--- src/rtl/cmp_arbiter_pkg.sv ---
// Shared types for the compare arbiter: FSM state encoding.
package cmp_arbiter_pkg;

    typedef enum logic {
        ST_IDLE = 1'b0,
        ST_EXEC = 1'b1
    } state_t;

endpackage

--- src/rtl/cmp.sv ---
// Recursive magnitude comparator: splits operands in halves until ORDER reaches LIMIT,
// then merges high/low verdicts (high half dominates unless equal).
module cmp #(
    parameter int ORDER = 3,
    parameter int LIMIT = 0
) (
    input  logic [2**ORDER-1:0] a,
    input  logic [2**ORDER-1:0] b,
    output logic                lt,
    output logic                eq,
    output logic                gt
);

    generate
        if (ORDER <= LIMIT) begin : g_leaf
            assign lt = (a < b);
            assign eq = (a == b);
            assign gt = (a > b);
        end else begin : g_split
            localparam int H = 2**(ORDER-1);
            logic hi_lt, hi_eq, hi_gt;
            logic lo_lt, lo_eq, lo_gt;

            cmp #(.ORDER(ORDER-1), .LIMIT(LIMIT)) u_hi (
                .a (a[2*H-1:H]),
                .b (b[2*H-1:H]),
                .lt(hi_lt),
                .eq(hi_eq),
                .gt(hi_gt)
            );

            cmp #(.ORDER(ORDER-1), .LIMIT(LIMIT)) u_lo (
                .a (a[H-1:0]),
                .b (b[H-1:0]),
                .lt(lo_lt),
                .eq(lo_eq),
                .gt(lo_gt)
            );

            assign lt = hi_lt | (hi_eq & lo_lt);
            assign eq = hi_eq & lo_eq;
            assign gt = hi_gt | (hi_eq & lo_gt);
        end
    endgenerate

endmodule

--- src/rtl/cmp_arbiter_rr_pick.sv ---
// Combinational round-robin picker: first eligible index at or after ptr, wrapping mod N.
module cmp_arbiter_rr_pick #(
    parameter int N  = 4,
    parameter int IW = $clog2(N)
) (
    input  logic [N-1:0]  eligible,
    input  logic [IW-1:0] ptr,
    output logic          any,
    output logic [IW-1:0] idx
);

    always_comb begin
        any = 1'b0;
        idx = '0;
        // Scan from the farthest offset down so the nearest eligible one wins.
        for (int off = N - 1; off >= 0; off--) begin
            int pos;
            pos = int'(ptr) + off;
            if (pos >= N) pos = pos - N;
            if (eligible[pos]) begin
                any = 1'b1;
                idx = IW'(pos);
            end
        end
    end

endmodule

--- src/rtl/cmp_arbiter.sv ---
// Shares one comparator among N requesters: round-robin pick in IDLE, compare in EXEC,
// registered lt/eq/gt and a one-cycle done pulse to the served requester.
module cmp_arbiter
    import cmp_arbiter_pkg::*;
#(
    parameter int N     = 4,
    parameter int ORDER = 3,
    parameter int LIMIT = 0
) (
    input  logic             clk,
    input  logic             rst_n,
    input  logic [N-1:0]     req,
    input  logic [N*(2**ORDER)-1:0] a,
    input  logic [N*(2**ORDER)-1:0] b,
    output logic [N-1:0]     grant,
    output logic [N-1:0]     done,
    output logic             lt,
    output logic             eq,
    output logic             gt,
    output logic             busy
);

    localparam int W  = 2**ORDER;
    localparam int IW = $clog2(N);

    state_t        state_reg, state_next;
    logic [IW-1:0] ptr_reg, ptr_next;
    logic [IW-1:0] idx_reg, idx_next;
    logic [W-1:0]  a_reg, a_next;
    logic [W-1:0]  b_reg, b_next;
    logic [N-1:0]  done_reg, done_next;
    logic          lt_reg, lt_next;
    logic          eq_reg, eq_next;
    logic          gt_reg, gt_next;

    logic [W-1:0]  a_arr [N];
    logic [W-1:0]  b_arr [N];
    logic [N-1:0]  eligible;
    logic          pick_any;
    logic [IW-1:0] pick_idx;
    logic          c_lt, c_eq, c_gt;

    generate
        for (genvar gi = 0; gi < N; gi++) begin : g_slice
            assign a_arr[gi] = a[gi*W +: W];
            assign b_arr[gi] = b[gi*W +: W];
            assign grant[gi] = (state_reg == ST_EXEC) && (idx_reg == IW'(gi));
        end
    endgenerate

    // A requester seeing its done this cycle may still hold req; don't serve it again yet.
    assign eligible = req & ~done_reg;

    cmp_arbiter_rr_pick #(.N(N), .IW(IW)) u_pick (
        .eligible(eligible),
        .ptr     (ptr_reg),
        .any     (pick_any),
        .idx     (pick_idx)
    );

    cmp #(.ORDER(ORDER), .LIMIT(LIMIT)) u_cmp (
        .a (a_reg),
        .b (b_reg),
        .lt(c_lt),
        .eq(c_eq),
        .gt(c_gt)
    );

    always_comb begin
        state_next = state_reg;
        ptr_next   = ptr_reg;
        idx_next   = idx_reg;
        a_next     = a_reg;
        b_next     = b_reg;
        done_next  = '0;
        lt_next    = lt_reg;
        eq_next    = eq_reg;
        gt_next    = gt_reg;
        case (state_reg)
            ST_IDLE: begin
                if (pick_any) begin
                    state_next = ST_EXEC;
                    idx_next   = pick_idx;
                    a_next     = a_arr[pick_idx];
                    b_next     = b_arr[pick_idx];
                    ptr_next   = (pick_idx == IW'(N - 1)) ? '0 : pick_idx + 1'b1;
                end
            end
            ST_EXEC: begin
                state_next = ST_IDLE;
                done_next  = N'(1) << idx_reg;
                lt_next    = c_lt;
                eq_next    = c_eq;
                gt_next    = c_gt;
            end
            default: state_next = ST_IDLE;
        endcase
    end

    always_ff @(posedge clk or negedge rst_n) begin
        if (!rst_n) begin
            state_reg <= ST_IDLE;
            ptr_reg   <= '0;
            idx_reg   <= '0;
            a_reg     <= '0;
            b_reg     <= '0;
            done_reg  <= '0;
            lt_reg    <= 1'b0;
            eq_reg    <= 1'b0;
            gt_reg    <= 1'b0;
        end else begin
            state_reg <= state_next;
            ptr_reg   <= ptr_next;
            idx_reg   <= idx_next;
            a_reg     <= a_next;
            b_reg     <= b_next;
            done_reg  <= done_next;
            lt_reg    <= lt_next;
            eq_reg    <= eq_next;
            gt_reg    <= gt_next;
        end
    end

    assign done = done_reg;
    assign lt   = lt_reg;
    assign eq   = eq_reg;
    assign gt   = gt_reg;
    assign busy = (state_reg != ST_IDLE);

endmodule

--- config.mk ---
export PLATFORM = ihp-sg13g2
export DESIGN_NAME = cmp_arbiter
export DESIGN_NICKNAME = d
export VERILOG_FILES = /design/src/rtl/cmp_arbiter_pkg.sv /design/src/rtl/cmp.sv /design/src/rtl/cmp_arbiter_rr_pick.sv /design/src/rtl/cmp_arbiter.sv
export SDC_FILE = /design/constraint.sdc
export NUM_CORES = 1
export LEC_CHECK = 0
export ABC_AREA = 0
export BUFFER_PORTS_ARGS = -buffer_cell sg13g2_buf_2
export CAP_MARGIN = 0
export CORE_ASPECT_RATIO = 1.2
export CORE_MARGIN = 20
export CORE_UTILIZATION = 54
export CTS_CLUSTER_DIAMETER = 30
export DETAILED_ROUTE_END_ITERATION = 6
export GPL_TIMING_DRIVEN = 0
export PLACE_DENSITY = 0.95
export SLEW_MARGIN = 20
export SYNTH_ARGS = -nofsm -noshare
export SYNTH_HDL_FRONTEND = slang
export SYNTH_SLANG_ARGS = --single-unit
--- constraint.sdc ---
create_clock -name clk -period 4.06 [get_ports clk]
set_clock_uncertainty 0.2 [all_clocks]
set_input_delay 0.203 -clock clk [delete_from_list [all_inputs] [get_ports clk]]
set_output_delay 0.203 -clock clk [all_outputs]
set_load 0.03 [all_outputs]
# Yosys cells after proc, flatten, opt, wreduce, memory -nomap -nowiden

Cells that the tools add are included.

Input bits: 70
Bits in latches: 0
Output and inout bits: 12
Memories: 0
ROM bits: 0
Word-level logic and storage cells: 134
Bits in writable memories: 0
Bits in registers: 28

Bitwise gates (word level): 39
Mux-type cells: 34
Shift operators: 1
Reduce and logical (&&, ||, !) cells: 6
$add $sub $neg: 8
$lt $le $gt $ge: 25
Equality and inequality tests: 12
Divide/modulo/power cells: 0
Multipliers: 0

Operators by type and width:

| cell                                                                | number |
|---|---|
| < comparator 32 x 4 -> 1 bit (second input constant)                | 4 |
| 2-to-1 mux 32 bit                                                   | 4 |
| greater-or-equal comparator 32 x 4 -> 1 bit (second input constant) | 3 |
| subtractor 32 x 4 -> 32 bit (second input constant)                 | 3 |
| binary-select mux 8 bit (select 2 bit)                              | 2 |
| 2-to-1 mux 8 bit                                                    | 4 |
| AND 1 bit                                                           | 21 |
| OR 1 bit                                                            | 14 |
| 2-to-1 mux 1 bit                                                    | 13 |
| 2-to-1 mux 2 bit                                                    | 5 |
| binary-select mux 1 bit (select 2 bit)                              | 4 |
| == test 1 bit                                                       | 8 |
| greater-than comparator 1 bit                                       | 8 |
| < comparator 1 bit                                                  | 8 |
| adder 2 x 2 -> 3 bit (second input constant)                        | 2 |
| == test 2 bit (second input constant)                               | 3 |
| AND 4 bit                                                           | 1 |
| logical AND 1 bit                                                   | 4 |
| 2-to-1 mux 4 bit                                                    | 1 |
| NOT 4 bit                                                           | 1 |
| << shifter 1 x 2 -> 4 bit (first input constant)                    | 1 |
| subtractor 2 x 3 -> 4 bit (second input constant)                   | 1 |
| adder 2 x 1 -> 3 bit (second input constant)                        | 1 |
| greater-or-equal comparator 2 x 3 -> 1 bit (second input constant)  | 1 |
| other kinds (8)                                                     | 8 |

# Depth between registers and ports, before layout

Gate-level depths: netlist of the first run.

Depth in word-level cells: 14
Depth in mapped cells: 8
Gate-level depth less buffers: 6

# By module

Synthesis of the first run repeated with hierarchy kept, for this count alone.

Cell total of the unflattened synthesis: 144
Area total of the unflattened synthesis: 3347.6 µm²

By module, submodules not included:

| module                                                 | area an instance (µm²) | cells an instance | sequential area each (µm²) | times used |
|---|---|---|---|---|
| cmp_arbiter                                            | 2714.3                 | 87                | 1371.7                     | 1 |
| cmp (u_cmp.g_split.u_hi.g_split.u_hi.g_split.u_hi ...) | 32.7                   | 3                 | 0.0                        | 8 |
| cmp (u_cmp ...)                                        | 34.5                   | 3                 | 0.0                        | 7 |
| cmp_arbiter_rr_pick                                    | 130.6                  | 12                | 0.0                        | 1 |

# Worst setup path after synthesis of the first run

No wires, ideal clock.

Path kind: flip-flop to flip-flop
Start point: reg done_reg[0] (netlist: done[0])
End point: reg b_reg[1]
Path buffers: 2
Required time: 3738 ps
Stages on the path, launching flop included: 8
Path slack: 2651 ps
Library setup time: 122 ps
Period minus slack after synthesis: 1409 ps
Arrival: 1087 ps
Cell sequence: dfrbpq_1 nand3b_1 nand3_1 a21oi_2 buf_8 buf_16 mux4_1 mux2_1

Cells in the longest elaborated chain, start to end: 13
Elaborated cells on any way between the ends: 27
Classes of those cells: mux (23); bitwise (3); reduce/logical (1)

Ends and longest elaborated chain:

| element                                             | line                      | source |
|---|---|---|
| start: declaration                                  | cmp_arbiter.sv:31         | `logic [N-1:0] done_reg, done_next;` |
| start signal: assignment                            | cmp_arbiter.sv:117        | `done_reg <= done_next;` |
| NOT 4 bit *                                         | cmp_arbiter.sv:52         | `assign eligible = req & ~done_reg;` |
| AND 4 bit *                                         | cmp_arbiter.sv:52         |  |
| binary-select mux 1 bit (select 2 bit)              | cmp_arbiter_rr_pick.sv:20 | `if (eligible[pos]) begin` |
| 2-to-1 mux 1 bit (not written as such) (2 in a row) | cmp_arbiter_rr_pick.sv:20 |  |
| 2-to-1 mux 2 bit (4 in a row)                       | cmp_arbiter_rr_pick.sv:20 |  |
| NOT 2 -> 3 bit (not written as such)                | cmp_arbiter.sv:85         | `b_next = b_arr[pick_idx];` |
| binary-select mux 8 bit (select 2 bit)              | cmp_arbiter.sv:85         |  |
| 2-to-1 mux 8 bit (not written as such) (2 in a row) | cmp_arbiter.sv:85         |  |
| end signal: assignment                              | cmp_arbiter.sv:116        | `b_reg <= b_next;` |
| end: declaration                                    | cmp_arbiter.sv:30         | `logic [W-1:0] b_reg, b_next;` |

Mark *: on every way between the ends. The rest lies on a longest branch, timed or not. The select of a mux whose other input is x is not followed.
A chain may end at the register's enable or synchronous reset.

# Worst setup path in the final report of the first run

Ends and elaborated chain as after synthesis.

==> key figures, run 1 <==
Floorplan
  • Die H: 125 um
  • Site row count: 21
  • Starting Density: 0.580
  • Ports: 82
  • Die Wd: 111 um
  • Area of the core: 0.00556 sq mm
  • Well-Tap Cells: 0
  • DIE AREA: 0.0138 sq mm

STA
  • Final TNS setup: 0 ns
  • Max_slew headroom: 0.830
  • RSZ-0062 raised after global routing: no
  • Setup violators final: 0
  • FMAX: 0.451 GHz
  • Final Hold Vio Count: 0
  • Tmin final: 2.22 ns
  • Slew Viols, Final: 0
  • Final period util: 0.546
  • Pins over their fanout limit: 0
  • Least-Margin Pin Slew: 0.427 ns

Setup path
  • Slowest CP cell: buf_1
  • Worst setup path category: reg2reg
  • Most frequent CP cell: buf_1
  • Kind of cell adding the most delay to the critical path: buffers and inverters
  • Crit. End Element: flip-flop
  • CP Data Required Time: 3.94 ns
  • Worst stage delay on the critical path: 0.34 ns
  • Worst Path Buf+Inv: 4
  • Crit path DAT: 2.10 ns
  • Critical Path, Cell by Cell: nand3b_1 > nand3_1 > a21oi_2 > buf_8 > buf_1 > buf_16 > buf_1 > mux4_1 > mux2_1
  • Max Fanout on Critical Path: 8
  • Crit start category: flip-flop

Power and ir drop
  • Total power draw: 0.00151 W
  • Power per cell area: 367 mW/mm^2
  • Leakage power: 123 nW
  • Worst VDD drop: 3860 uV

Routing
  • Routed vias/inst: 5.96
  • Vias: 1,507
  • Initial DRC count: 92
  • Final ANT Viol Nets: 0
  • # DRC: 0
  • Final WL: 7650 um
  • First-pass iteration count of the detailed router: 4
  • Drt wl/cell: 30.2 um

Clocking
  • Setup Fix Bufs, Post-CTS: 0
  • # clock sinks: 28
  • Post-CTS sizing: 0
  • Total CTS buffers: 5
  • Clk pin slew, worst setup/hold paths: 0.05 ns
  • Hold bufs inserted after CTS: 0
  • Root buffer cell: buf_4
  • TritonCTS clock tree: built
  • Clk buf depth: 2
  • CTS H-Tree Depth: 2
  • Worst skew pair latency: 0.20 ns

Finish
  • Final Non-Filler Cells: 253
  • Area grow syn2layout: 27.5%
  • # diodes: 0
  • Layout cell share with drive strength beyond 1: 0.383
  • Fin area: 0.00412 sq mm
  • Total Nets Final: 325
  • Post-layout util: 0.740

Placed design
  • Placement Cell Area: 0.00404 sq mm
  • GPL Wtd Cong: 0.600
  • # port buffers: 81
  • Dpl hpwl: 6600 um
  • DP Cell Count: 248

Min path
  • Hold WC Path Type: reg2reg

Logic synthesis
  • Syn nets: 226
  • Compound-Gate Fraction of Synth Area: 0.0764
  • Simple-gate share of the synthesized area: 0.147
  • Combinational family with the most area after synthesis: multiplexers
  • Cell type with the largest total area after synthesis: dfrbpq_1
  • Post-synth cell types: 28
  • Sequential cell area fraction in the yosys report: 0.425
  • Syn_area_per_cell: 20.7 sq um
  • Xor-xnor portion of the synthesized cell area: 0.00899
  • Synth top area share: 0.425
  • Synthesized cell area: 0.00323 sq mm
  • Yosys warns: 1
  • Mux contribution to synthesized area: 0.285
  • Synthesized flop and latch total: 28
  • Synth top area cells: dfrbpq_1, mux4_1, mux2_1, a21oi_1, nand2b_1
  • Syn Inst Count: 156

GRT
  • Vias in the first global route: 1,611
  • Largest net degree at the start of global routing: 9
  • GR Overflow Total: 0
  • GRT Util Overall: 0.0781
  • Initial antenna violation count: 0
  • First-pass GRT wire length: 11,700 um

Job
  • Max_cap viols: 0

Status
  • Status: finished clean
[worst reg2reg max path, delay by kind of cell (launching register included)]
family,cells,stage delay [ns]
mux,2,0.44
buf+inv,4,0.93
simple gates,2,0.21
compound gates,1,0.11
flops,1,0.22
[worst paths after layout]
check | to | slack, ns | cells after the start | start
min in group asynchronous | b_reg[7] | 0.24 | 3 | rst_n
worst min register to register | gt | 0.11 | 2 | gt
worst min-delay path | gt | 0.11 | 2 | gt
worst max-delay path | b_reg[1] | 1.84 | 9 | done[0]
worst max register to register | b_reg[1] | 1.84 | 9 | done[0]
max in group asynchronous | done[2] | 3.29 | 3 | rst_n
[power by group]
group	total, W	switching [W]	internal (W)
Combinational	0.000769	0.000320	0.000449
Clock	0.0000994	0.0000538	0.0000455
Sequential	0.000642	0.0000802	0.000562
Total	0.00151	0.000454	0.00106
[layout make-up]
| cell class | instances | area (sq um) |
|---|---|---|
| Buffer | 6 | 132 |
| Clock buffer | 5 | 72.6 |
| Fill cell | 243 | 1450 |
| Inverter | 10 | 54.4 |
| Multi-Input combinational cell | 112 | 1670 |
| Sequential cell | 28 | 1370 |
| Timing Repair Buffer | 92 | 815 |
[synthesized netlist by cell type]
cell	number
nand3b_1	1
nand3_1	3
mux2_2	1
a22oi_1	3
or4_1	1
a21oi_1	12
a21oi_2	1
inv_1	10
buf_8	3
nor2_2	1
nor2b_1	8
nor4_1	1
nor2_1	6
mux4_1	16
buf_2	1
nand4_1	1
nor3_1	3
nand2_1	9
buf_1	1
and4_1	1
and3_1	2
xor2_1	2
buf_16	1
nor2b_2	3
mux2_1	16
nand2b_1	11
o21ai_1	10
dfrbpq_1	28
[cell families (layout without fill, tap and decap cells)]
| logic type | Yosys count | in the layout |
|---|---|---|
| AOI/OAI and AO/OA | 26 | 26 |
| xor gates and xnor gates | 2 | 2 |
| buffers and inverters | 16 | 113 |
| DFF | 28 | 28 |
| muxes | 33 | 33 |
| and+or+nand+nor | 51 | 51 |
[placed cells by master, fill, tap and decap left out, drive strengths merged, types with 2 or more instances in the layout]
master  instances
nor2b          11
mux2           17
nand2b         11
buf           103
a22oi           3
a21oi          13
xor2            2
nor2            7
inv            10
o21ai          10
dfrbpq         28
nand3           3
nand2           9
mux4           16
nor3            3
and3            2
[metrics by stage]
stage	setup slack [ns]	hold slack, ns
2_1_floorplan	2.65	0.0817
3_3_place_gp	2.55	0.0838
3_5_place_dp	1.73	0.0931
4_1_cts	1.83	0.108
5_1_grt	1.68	0.132
6_report	1.84	0.108
[routing by layer]
layer   GRT usage  share of wire  wire, um  up-vias
Metal1          -              -         -      806
Metal5          0              0         0        -
Metal3      0.116           0.43      3270       31
Metal4          0          0.018       136        0
Metal2      0.208           0.55      4240      670
Power figures use the tool's default switching activity.
==> run 2: changes to the inputs <==
- ABC_AREA: 0 -> 1
- CORE_UTILIZATION: 54 -> 47
- PLACE_DENSITY: 0.95 -> 0.87
- clock period: 4.06 -> 1.9 ns (I/O delays scaled with it)
==> key figures, run 2 <==
Setup path
  • Critical Path, Cell by Cell: inv_4 > nand3_1 > nand2_2 > nand2b_1 > nand2_2 > nand2_2 > nand3_1 > nand2_2 > buf_8 > buf_8 > inv_2 > buf_2 > buf_2 > nand2b_1 > nand3_1 > nand3_1 (was nand3b_1 > nand3_1 > a21oi_2 > buf_8 > buf_1 > buf_16 > buf_1 > mux4_1 > mux2_1)
  • Slowest CP cell: dfrbpq_2 (was buf_1)
  • Crit path DAT: 1.72 ns (was 2.10 ns)
  • Max Fanout on Critical Path: 8 (unchanged)
  • Worst stage delay on the critical path: 0.23 ns (was 0.34 ns)
  • Crit start category: flip-flop (unchanged)
  • Worst setup path category: reg2reg (unchanged)
  • CP Data Required Time: 1.77 ns (was 3.94 ns)
  • Crit. End Element: flip-flop (unchanged)

Logic synthesis
  • Post-synth cell types: 22 (was 28)
  • Yosys warns: 1 (unchanged)
  • Syn nets: 372 (was 226)
  • Compound-Gate Fraction of Synth Area: 0.112 (was 0.0764)
  • Mux contribution to synthesized area: 0 (was 0.285)
  • Cell type with the largest total area after synthesis: dfrbpq_1 (unchanged)
  • Syn Inst Count: 302 (was 156)
  • Synth top area cells: dfrbpq_1, nand3_1, nand2_1, nand2b_1, inv_1 (was dfrbpq_1, mux4_1, mux2_1, a21oi_1, nand2b_1)
  • Combinational family with the most area after synthesis: simple AND/OR/NAND/NOR gates (was multiplexers)
  • Sequential cell area fraction in the yosys report: 0.373 (was 0.425)
  • Synth top area share: 0.373 (was 0.425)
  • Syn_area_per_cell: 12.2 sq um (was 20.7 sq um)
  • Xor-xnor portion of the synthesized cell area: 0.00395 (was 0.00899)
  • Synth top cells by count: nand3_1, nand2_1, inv_1 (was dfrbpq_1, mux2_1, mux4_1)
  • Main flop type after synthesis: dfrbpq_1 (unchanged)
  • Synthesized cell area: 0.00368 sq mm (was 0.00323 sq mm)
  • Synthesized flop and latch total: 28 (unchanged)
  • Simple-gate share of the synthesized area: 0.385 (was 0.147)
  • Most instantiated library cell after synthesis: nand3_1 (was dfrbpq_1)

Finish
  • Total Nets Final: 532 (was 325)
  • Layout cell share with drive strength beyond 1: 0.267 (was 0.383)
  • Area grow syn2layout: 50.0% (was 27.5%)
  • Final Non-Filler Cells: 460 (was 253)
  • # diodes: 0 (unchanged)
  • Most frequent cells in the layout: buf_2, nand3_1, inv_1 (was buf_2, dfrbpq_1, mux4_1, mux2_1)
  • Commonest non-fill, non-tap cell in the layout: buf_2 (unchanged)

Routing
  • Drt wl/cell: 25.6 um (was 30.2 um)
  • Vias: 2,637 (was 1,507)
  • # DRC: 0 (unchanged)
  • Initial DRC count: 230 (was 92)
  • Final WL: 11,800 um (was 7650 um)
  • First-pass iteration count of the detailed router: 4 (unchanged)
  • Routed vias/inst: 5.73 (was 5.96)
  • Final ANT Viol Nets: 0 (unchanged)

Placed design
  • DP Cell Count: 402 (was 248)
  • # port buffers: 81 (unchanged)
  • Dpl ws: -0.365 ns (was 1.73 ns)
  • GPL Wtd Cong: 0.560 (was 0.600)
  • Dpl hpwl: 7570 um (was 6600 um)

STA
  • Worst setup margin: 0.0498 ns (was 1.84 ns)
  • Fin Hold WS: 0.000702 ns (was 0.108 ns)
  • Least-Margin Pin Slew: 0.234 ns (was 0.427 ns)
  • Max_slew headroom: 0.907 (was 0.830)
  • Final period util: 0.974 (was 0.546)
  • Tmin final: 1.85 ns (was 2.22 ns)
  • Setup violators final: 0 (unchanged)
  • Pins over their fanout limit: 0 (unchanged)
  • Final TNS setup: 0 ns (unchanged)
  • Final Hold Vio Count: 0 (unchanged)
  • FMAX: 0.540 GHz (was 0.451 GHz)
  • Slew Viols, Final: 0 (unchanged)

Clocking
  • CTS H-Tree Depth: 2 (unchanged)
  • Clk buf depth: 2 (unchanged)
  • Total CTS buffers: 5 (unchanged)
  • Worst skew pair latency: 0.20 ns (about the same)
  • TritonCTS clock tree: built (unchanged)
  • Root buffer cell: buf_4 (unchanged)
  • Clk pin slew, worst setup/hold paths: 0.05 ns (about the same)
  • # clock sinks: 28 (unchanged)

Floorplan
  • Die H: 137 um (was 125 um)
  • Die Wd: 121 um (was 111 um)
  • Starting Density: 0.505 (was 0.580)
  • DIE AREA: 0.0165 sq mm (was 0.0138 sq mm)
  • Well-Tap Cells: 0 (unchanged)
  • Site row count: 24 (was 21)
  • Ports: 82 (unchanged)
  • Area of the core: 0.00727 sq mm (was 0.00556 sq mm)

GRT
  • Initial antenna violation count: 0 (unchanged)
  • First-pass GRT wire length: 17,100 um (was 11,700 um)
  • Vias in the first global route: 2,548 (was 1,611)
  • GRT Util Overall: 0.0939 (was 0.0781)
  • GR Overflow Total: 0 (unchanged)
  • Largest net degree at the start of global routing: 9 (unchanged)

Min path
  • Hold WC Path Type: in2reg (was reg2reg)

Status
  • Status: finished clean (unchanged)

Job
  • Max_cap viols: 0 (unchanged)
==> run 2: logic make-up (layout without fill, tap and decap cells) <==
logic type | count (synthesis) | in the layout
AND/OR/NAND/NOR | 166 | 166
AO/OA/AOI/OAI | 44 | 44
buffers and inverters | 63 | 221
XOR/XNOR | 1 | 1
flip-flops | 28 | 28
==> run 2: per-layer routing <==
layer	vias to the layer above	share of wire	routed length, um	track usage
Metal4	0	0.11	1300	0.0166
Metal2	1171	0.53	6300	0.258
Metal5	-	0	0	0
Metal1	1304	-	-	-
Metal3	162	0.35	4180	0.117
==> run 2: path summary, 6_finish.rpt <==
check,slack [ns],start,endpoint,cells after the start
setup / recovery,0.05,ptr_reg[0],b_reg[2],16
min in group asynchronous,0.33,rst_n,idx_reg[1],3
hold / removal,0.0007,b[23],b_reg[7],5
hold reg to reg,0.09,idx_reg[1],done[0],1
setup reg to reg,0.05,ptr_reg[0],b_reg[2],16
max in group asynchronous,0.60,rst_n,idx_reg[0],5
==> run 2: area by class of cell <==
class,count,area (sq um)
multi-input combinational,211,1870
fill,323,1760
timing repair buffer,153,1730
sequential,28,1370
inverter,51,290
buffer,12,183
clock buffer,5,72.6
==> run 2: worst max-delay path: cells and delay by family (launching register included) <==
| kind | cells | cell delay (ns) |
|---|---|---|
| flops | 1 | 0.23 |
| simple gates | 10 | 0.81 |
| buf+inv | 6 | 0.49 |
==> run 2: what timing repair did <==
action                     4_1_cts  5_1_grt
resized for setup                7       21
pin swaps                        1        8
hold endpoints to repair        12        0
gates cloned                     0        0
setup endpoints to repair       19       17
setup buffers                    2        7
hold buffers                    44        0
==> run 2: stage by stage <==
step,util,area [sq um]
global route,0.758,5520
global placement,0.607,4410
floorplan,-,3680
finish,0.758,5520
CTS,0.740,5380
detailed placement,0.625,4550
Power of run 2 is not shown: default switching activity piles up to over one toggle a cycle in this logic, so the estimate is an artifact.
